## src/rtl/seconds_counter.sv

```systemverilog
`default_nettype none
// ============================================================================
// Module   : seconds_counter
// Function : 1 Hz prescaler plus 24 h seconds count with start/stop/clear/load
// Revision : 1.0 - initial release
// ============================================================================
module seconds_counter #(
    parameter int CLK_FREQ    = 50000000,
    parameter int MAX_SECONDS = 86399
) (
    input  logic        CLOCK_50,
    input  logic        resetn,
    input  logic        start,
    input  logic        stop,
    input  logic        clear,
    input  logic        load,
    input  logic [31:0] load_value,
    output logic [31:0] total_seconds_elapsed,
    output logic        running,
    output logic        sec_tick,
    output logic        day_wrap
);

    localparam int                 PRESC_W    = (CLK_FREQ > 1) ? $clog2(CLK_FREQ) : 1;
    localparam logic [PRESC_W-1:0] PRESC_LAST = PRESC_W'(CLK_FREQ - 1);
    localparam logic [31:0]        COUNT_LAST = 32'(MAX_SECONDS);

    localparam logic [1:0] S_IDLE  = 2'd0;
    localparam logic [1:0] S_RUN   = 2'd1;
    localparam logic [1:0] S_PAUSE = 2'd2;

    logic [1:0]         state_q,    state_d;
    logic [PRESC_W-1:0] presc_q,    presc_d;
    logic [31:0]        count_q,    count_d;
    logic               running_q,  running_d;
    logic               sec_tick_q, sec_tick_d;
    logic               day_wrap_q, day_wrap_d;

    // State and datapath registers
    always_ff @(posedge CLOCK_50 or negedge resetn) begin
        if (!resetn) begin
            state_q    <= S_IDLE;
            presc_q    <= '0;
            count_q    <= '0;
            running_q  <= 1'b0;
            sec_tick_q <= 1'b0;
            day_wrap_q <= 1'b0;
        end else begin
            state_q    <= state_d;
            presc_q    <= presc_d;
            count_q    <= count_d;
            running_q  <= running_d;
            sec_tick_q <= sec_tick_d;
            day_wrap_q <= day_wrap_d;
        end
    end

    // Only the highest-priority asserted control acts: clear > load > stop > start
    always_comb begin
        state_d = state_q;
        if (clear) begin
            state_d = S_IDLE;
        end else if (load) begin
            state_d = state_q;
        end else if (stop) begin
            if (state_q == S_RUN) begin
                state_d = S_PAUSE;
            end
        end else if (start && (state_q != S_RUN)) begin
            state_d = S_RUN;
        end
    end

    // The prescaler only moves while already in RUN, so the start cycle itself does not count
    always_comb begin
        presc_d    = presc_q;
        count_d    = count_q;
        sec_tick_d = 1'b0;
        day_wrap_d = 1'b0;
        running_d  = (state_d == S_RUN);
        if (clear) begin
            presc_d = '0;
            count_d = '0;
        end else if (load) begin
            presc_d = '0;
            count_d = (load_value > COUNT_LAST) ? COUNT_LAST : load_value;
        end else if (!stop && (state_q == S_RUN)) begin
            if (presc_q == PRESC_LAST) begin
                presc_d    = '0;
                sec_tick_d = 1'b1;
                if (count_q >= COUNT_LAST) begin
                    count_d    = '0;
                    day_wrap_d = 1'b1;
                end else begin
                    count_d = count_q + 32'd1;
                end
            end else begin
                presc_d = presc_q + PRESC_W'(1);
            end
        end
    end

    always_comb begin
        total_seconds_elapsed = count_q;
        running               = running_q;
        sec_tick              = sec_tick_q;
        day_wrap              = day_wrap_q;
    end

endmodule
`default_nettype wire

```

## config.mk

```make
export PLATFORM = ihp-sg13g2
export DESIGN_NAME = seconds_counter
export DESIGN_NICKNAME = d
export VERILOG_FILES = /design/src/rtl/seconds_counter.sv
export SDC_FILE = /design/constraint.sdc
export NUM_CORES = 1
export LEC_CHECK = 0
export ABC_CLOCK_PERIOD_IN_PS = 1900
export BUFFER_PORTS_ARGS = -buffer_cell sg13g2_buf_2
export CORE_MARGIN = 20
export CORE_UTILIZATION = 35
export CTS_CLUSTER_SIZE = 8
export DETAILED_ROUTE_END_ITERATION = 10
export MAX_ROUTING_LAYER = Metal4
export SLEW_MARGIN = 25
export SYNTH_ARGS = -nofsm -noshare
export SYNTH_HDL_FRONTEND = slang
export SYNTH_SLANG_ARGS = --single-unit
```

## constraint.sdc

```tcl
create_clock -name CLOCK_50 -period 1.9 [get_ports CLOCK_50]
set_input_delay 0.38 -clock CLOCK_50 [delete_from_list [all_inputs] [get_ports CLOCK_50]]
set_output_delay 0.38 -clock CLOCK_50 [all_outputs]
set_load 0.02 [all_outputs]
```

==> flow_metrics.py, run 1 <==
metrics = {
    "setup_path": {
        "timing.critical_path.fanout_max": 5,
        "required_ns": 2.00,
        "crit_path_cell_trace": "nand4_1, nor3_1, nand4_1, buf_1, nor2_2, nand2_1, o21ai_1",
        "critPathMaxStageDelay_ns": 0.24,
        "critPathLaunchType": "flop",
        "arrival_ns": 1.64,
        "cp_common_cell": "nand4_1",
        "critical_path_class": "reg2reg",
        "endpoint_kind": "flop",
        "crit_slowest_cell": "dfrbpq_1",
    },
    "clock_tree": {
        "clockBufferDepth": 2,
        "holdBufCountCts": 0,
        "post_cts_resized": 0,
        "clkLatencyLatePin_ns": 0.24,
        "root_buffer": "buf_4",
        "cts_made_buffers": 9,
        "cts-htree-levels": 3,
        "post-cts-setup-buffers": 0,
        "clkSlewWorstSetupHoldPaths_ns": 0.05,
        "cts_sinks": 48,
        "cts_tree": "built",
    },
    "global_routing": {
        "grtUsageTotal": 0.0858,
        "gr-total-overflow": 0,
        "grt_max_degree": 9,
        "grt_pass1_wl_um": 18500,
        "grt_pass1_vias": 2894,
        "antenna_found_initial": 0,
    },
    "route": {
        "routed-wl-metal3_um": 5210,
        "via_per_inst": 6.47,
        "wl_metal4_um": 450,
        "drc": 0,
        "drtIter0Drc": 167,
        "vias": 2807,
        "drtPass1Iterations": 4,
        "ant_nets": 0,
        "drt_wl_total_um": 11900,
        "wire_per_inst_um": 27.3,
        "wl_metal2_um": 6200,
    },
    "sta": {
        "setup_violations": 0,
        "maxSlewHeadroom": 0.879,
        "rsz0062_at_grt": "false",
        "setup_tns_ns": 0,
        "layout_min_cycle_time_ns": 1.54,
        "drv_fanout": 0,
        "finalHoldViolations": 0,
        "report.final.slew_viol_count": 0,
        "finalCritPeriodShare": 0.809,
        "fmax_mhz": 651,
        "skew_ns": 0.00753,
        "worst_pin_slew_ns": 0.304,
        "whs_ns": 0.330,
    },
    "pwr": {
        "ir_drop_mv": 3.17,
        "p_leak_nw": 538,
        "powerDensity_nw_per_um2": 323,
    },
    "finish": {
        "final_common_cell": "buf_2",
        "syn_to_final_growth_pct": 13.6,
        "fillerInstances": 912,
        "layout.nets": 474,
        "antennaDiodeCount": 0,
        "drive_gt1_frac": 0.166,
        "layout_common_cells": "buf_2 (57), dfrbpq_1 (48), nor2_1 (47)",
    },
    "floorplanning": {
        "design.core.area_sq_um": 14300,
        "initial_core_util": 0.369,
        "rows": 31,
        "nWellTaps": 0,
        "die_h_um": 163,
        "die_area_sq_um": 26600,
        "ios": 73,
        "die_width_um": 163,
    },
    "logic_synthesis": {
        "syn_avg_cell_area_sq_um": 14.9,
        "synth_cell_types": 33,
        "dominantRegCellSynth": "dfrbpq_1",
        "synth_cells": 356,
        "yosys_warnings": 1,
        "ys_seq_elements": 48,
        "syn_area_sq_um": 5300,
        "synth_seq_area_share": 0.444,
    },
    "run_status": {
        "status": "finished clean",
    },
    "placed_design": {
        "gp_congestion": 0.681,
        "dp_hpwl_um": 9400,
        "portBuffers": 57,
    },
    "worst_hold_path": {
        "hold_class": "reg2reg",
    },
    "job": {
        "maxCapViolations": 0,
    },
}
-- worst paths after layout --
path / end / cells after the start / from / slack [ns]
setup / recovery: total_seconds_elapsed[5]$_DFFE_PN0P_ / 7 / presc_q[4]$_DFFE_PN0P_ / 0.36
hold / removal: total_seconds_elapsed[16]$_DFFE_PN0P_ / 2 / total_seconds_elapsed[16]$_DFFE_PN0P_ / 0.33
setup reg to reg: total_seconds_elapsed[5]$_DFFE_PN0P_ / 7 / presc_q[4]$_DFFE_PN0P_ / 0.36
hold reg to reg: total_seconds_elapsed[16]$_DFFE_PN0P_ / 2 / total_seconds_elapsed[16]$_DFFE_PN0P_ / 0.33
max in group asynchronous: presc_q[17]$_DFFE_PN0P_ / 3 / resetn / 0.93
min in group asynchronous: total_seconds_elapsed[5]$_DFFE_PN0P_ / 1 / resetn / 0.41
-- report_power, final --
part           internal [mW]  switching [mW]
clock                  0.174           0.220
combinational         0.0547          0.0911
sequential              1.38          0.0186
-- state kept, by name, indices dropped and copies added (netlist names) --
register / count
running: 1
presc_q: 26
state_q: 2
day_wrap: 1
sec_tick: 1
total_seconds_elapsed: 17
-- critical path: cells and delay by family, from the launching register on --
family / cells / cell delay, ns
simple gates: 5 / 0.88
flops: 1 / 0.24
buf+inv: 1 / 0.15
compound gates: 1 / 0.14
-- cell families (layout without fill, tap and decap cells) --
logic type,after synthesis,count (layout),synth area share
buf+inv,38,102,0.0510
other cells,1,15,0.00137
compound gates,61,61,0.115
flops,48,48,0.444
xor+xnor,29,29,0.0795
simple gates,179,179,0.309
-- synth_stat cells, drive strengths merged (10+ instances only) --
library cell / n / area [sq um]
buf: 26 / 205
inv: 12 / 65.3
dfrbpq: 48 / 2350
nor2: 49 / 363
a22oi: 12 / 130
nor4: 10 / 120
nand2b: 13 / 118
o21ai: 29 / 263
a21oi: 14 / 132
nand3: 18 / 163
nand4: 14 / 152
xor2: 22 / 319
and2: 12 / 109
nand2: 19 / 138
nor3: 16 / 152
-- area by class of cell --
| type | instances | area (sq um) | area share |
|---|---|---|---|
| clock buffer | 9 | 131 | 0.0217 |
| multi-input combinational | 269 | 2670 | 0.444 |
| timing repair buffer | 81 | 691 | 0.115 |
| tie | 15 | 109 | 0.0181 |
| inverter | 12 | 65.3 | 0.0109 |
| sequential | 48 | 2350 | 0.391 |
-- layer usage --
layer	global-route usage	part of all wire	vias up
Metal1	-	-	1418
Metal3	0.0964	0.44	91
Metal4	0	0.038	0
Metal5	-	0	-
Metal2	0.158	0.52	1298
-- metrics by stage --
stage | instance area (sq um) | cells | total power [mW] | setup WS, ns | util
finish | 6020 | 434 | 1.94 | 0.364 | 0.419
global route | 6020 | 434 | 2.00 | 0.238 | 0.419
CTS | 6020 | 434 | 1.95 | 0.354 | 0.419
detailed placement | 5890 | 425 | 1.56 | 0.273 | 0.410
global placement | 5890 | 425 | 1.56 | 0.358 | 0.410
floorplan | 5400 | 370 | 1.49 | 0.453 | -
Power figures use the tool's default switching activity.
==> run 2: changes to the inputs <==
--- a/config.mk
+++ b/config.mk
@@ -5,7 +5,7 @@
 export SDC_FILE = /design/constraint.sdc
 export NUM_CORES = 1
 export LEC_CHECK = 0
-export ABC_CLOCK_PERIOD_IN_PS = 1900
+export ABC_CLOCK_PERIOD_IN_PS = 1600
 export BUFFER_PORTS_ARGS = -buffer_cell sg13g2_buf_2
 export CORE_MARGIN = 20
 export CORE_UTILIZATION = 35
==> constraint.sdc (replaced) <==
create_clock -name CLOCK_50 -period 1.6 [get_ports CLOCK_50]
set_input_delay 0.32 -clock CLOCK_50 [delete_from_list [all_inputs] [get_ports CLOCK_50]]
set_output_delay 0.32 -clock CLOCK_50 [all_outputs]
set_load 0.02 [all_outputs]
==> run 2 against run 1 <==
  * Die area did not move
  * Cell count rose by 3.0%
  * Largest cell class unchanged
  * Worst setup slack got worse by 0.23 ns
  * Sequential share of layout area fell by 0.72 points
  * Global-route usage fell by 0.16 points
  * Routed wire length rose by 1.3%
  * Hold slack got worse by 0.084 ns
  * Clock power rose by 18%
  * Critical path depth did not move
  * Total power rose by 19%
==> flow_metrics.py, run 2 (synthesis results as in run 1) <==
metrics = {
    "clock_tree": {
        "clkSlewWorstSetupHoldPaths_ns": 0.05,
        "cts_tree": "built",
        "cts_made_buffers": 9,
        "root_buffer": "buf_4",
        "cts_sinks": 48,
        "clkLatencyLatePin_ns": 0.23,
        "clockBufferDepth": 2,
        "cts-htree-levels": 3,
    },
    "global_routing": {
        "grt_pass1_wl_um": 18300,
        "grt_pass1_vias": 2846,
        "grt.metal3_usage": 0.100,
        "antenna_found_initial": 0,
        "use_metal2": 0.146,
        "grt_busiest_layer": "Metal2",
        "gr-total-overflow": 0,
        "grt_max_degree": 9,
        "grtUsageTotal": 0.0842,
        "grt_use_metal4": 0.00104,
    },
    "setup_path": {
        "crit_path_cell_trace": "and4_1, a221oi_1, o21ai_1, nor2_1, buf_1, a22oi_1, o21ai_1",
        "timing.critical_path.fanout_max": 8,
        "path_buf_inv": 1,
        "crit_family": "simple AND/OR/NAND/NOR gates",
        "critPathLaunchType": "flop",
        "cp_common_cell": "o21ai_1",
        "arrival_ns": 1.58,
        "critPathMaxStageDelay_ns": 0.33,
        "critical_path_class": "reg2reg",
        "required_ns": 1.71,
        "endpoint_kind": "flop",
        "crit_slowest_cell": "nor2_1",
    },
    "pwr": {
        "ir_drop_mv": 3.30,
        "comb_power_share": 0.077,
        "clkPwrFrac": 0.202,
        "p_leak_nw": 534,
        "cell_internal_pwr_mw": 1.92,
        "powerDensity_nw_per_um2": 377,
        "sw_frac_of_total": 0.170,
        "p_sw_mw": 0.392,
        "seqPwrFrac": 0.721,
    },
    "placed_design": {
        "dp_hpwl_um": 9530,
        "portBuffers": 57,
        "gp_congestion": 0.680,
        "dpl_cell_area_sq_um": 5970,
    },
    "sta": {
        "finalCritPeriodShare": 0.918,
        "fmax_mhz": 680,
        "setup_tns_ns": 0,
        "maxSlewHeadroom": 0.837,
        "rsz0062_at_grt": "false",
        "setup_violations": 0,
        "skew_ns": 0.00429,
        "worst_pin_slew_ns": 0.409,
        "report.final.slew_viol_count": 0,
        "finalHoldViolations": 0,
        "drv_fanout": 0,
        "layout_min_cycle_time_ns": 1.47,
    },
    "floorplanning": {
        "die_h_um": 163,
        "nWellTaps": 0,
        "ios": 73,
        "initial_core_util": 0.369,
        "die_area_sq_um": 26600,
        "rows": 31,
        "design.core.area_sq_um": 14300,
        "die_width_um": 163,
    },
    "route": {
        "via_per_inst": 6.25,
        "drc": 0,
        "drtPass1Iterations": 4,
        "drt_wl_total_um": 12000,
        "ant_nets": 0,
        "vias": 2792,
        "drtIter0Drc": 197,
        "wire_per_inst_um": 26.9,
    },
    "job": {
        "maxCapViolations": 0,
    },
    "finish": {
        "seq_area_sq_um": 2350,
        "fillerInstances": 903,
        "multi_input_area_sq_um": 2670,
        "largest_reg_flops": 26,
        "syn_to_final_growth_pct": 15.7,
        "largest_register": "presc_q",
        "final_common_cell": "buf_2",
        "post-route-cell-area_sq_um": 6130,
        "layout_common_cells": "buf_2 (61), dfrbpq_1 (48), nor2_1 (47)",
        "drive_gt1_frac": 0.174,
        "layout.nets": 487,
        "utilization": 0.427,
        "antennaDiodeCount": 0,
    },
    "worst_hold_path": {
        "hold_class": "in2reg",
    },
    "run_status": {
        "status": "finished clean",
    },
}
run 2: layout make-up:
cell class              count  share of cell area
repair buffers             94               0.131
tie cells                  15              0.0178
multi-input cells         269               0.436
flip-flops and latches     48               0.384
clock buffers               9              0.0213
inverters                  12              0.0107
run 2: final timing paths:
path                                                  startpoint                                     to  slack (ns)  depth (start not counted)
hold / removal                                             clear   total_seconds_elapsed[9]$_DFFE_PN0P_        0.25                          2
setup reg to reg            total_seconds_elapsed[2]$_DFFE_PN0P_   total_seconds_elapsed[1]$_DFFE_PN0P_        0.13                          7
hold reg to reg            total_seconds_elapsed[16]$_DFFE_PN0P_  total_seconds_elapsed[16]$_DFFE_PN0P_        0.33                          2
max in group asynchronous                                 resetn                 presc_q[1]$_DFFE_PN0P_        0.79                          3
setup / recovery            total_seconds_elapsed[2]$_DFFE_PN0P_   total_seconds_elapsed[1]$_DFFE_PN0P_        0.13                          7
min in group asynchronous                                 resetn  total_seconds_elapsed[10]$_DFFE_PN0P_        0.33                          1
run 2: timing repair:
action / in CTS / in global routing
setup endpoints to repair: 0 / 16
setup buffers: 0 / 2
hold buffers: 0 / 0
gates resized for setup: 0 / 2
run 2: power groups by stage:
stage | Clock [mW] | Sequential, mW | Combinational [mW]
finish | 0.466 | 1.66 | 0.179
global route | 0.523 | 1.66 | 0.194
CTS | 0.486 | 1.66 | 0.177
detailed placement | 0 | 1.69 | 0.177
global placement | 0 | 1.68 | 0.175
floorplan | 0 | 1.69 | 0.0794
run 2: stage by stage:
stage / total power, mW / std cells / worst slack, ns / hold slack (ns)
floorplan: 1.77 / 370 / 0.213 / 0.309
global route: 2.38 / 447 / 0.0103 / 0.219
global placement: 1.86 / 436 / 0.137 / 0.313
CTS: 2.33 / 445 / 0.0865 / 0.234
detailed placement: 1.86 / 436 / 0.108 / 0.325
finish: 2.31 / 447 / 0.130 / 0.246
run 2: per-layer routing:
metal / up-vias / share of wire / wire (um)
Metal1: 1442 / - / -
Metal2: 1276 / 0.52 / 6240
Metal3: 74 / 0.45 / 5400
Metal4: 0 / 0.032 / 380
Metal5: - / 0 / 0
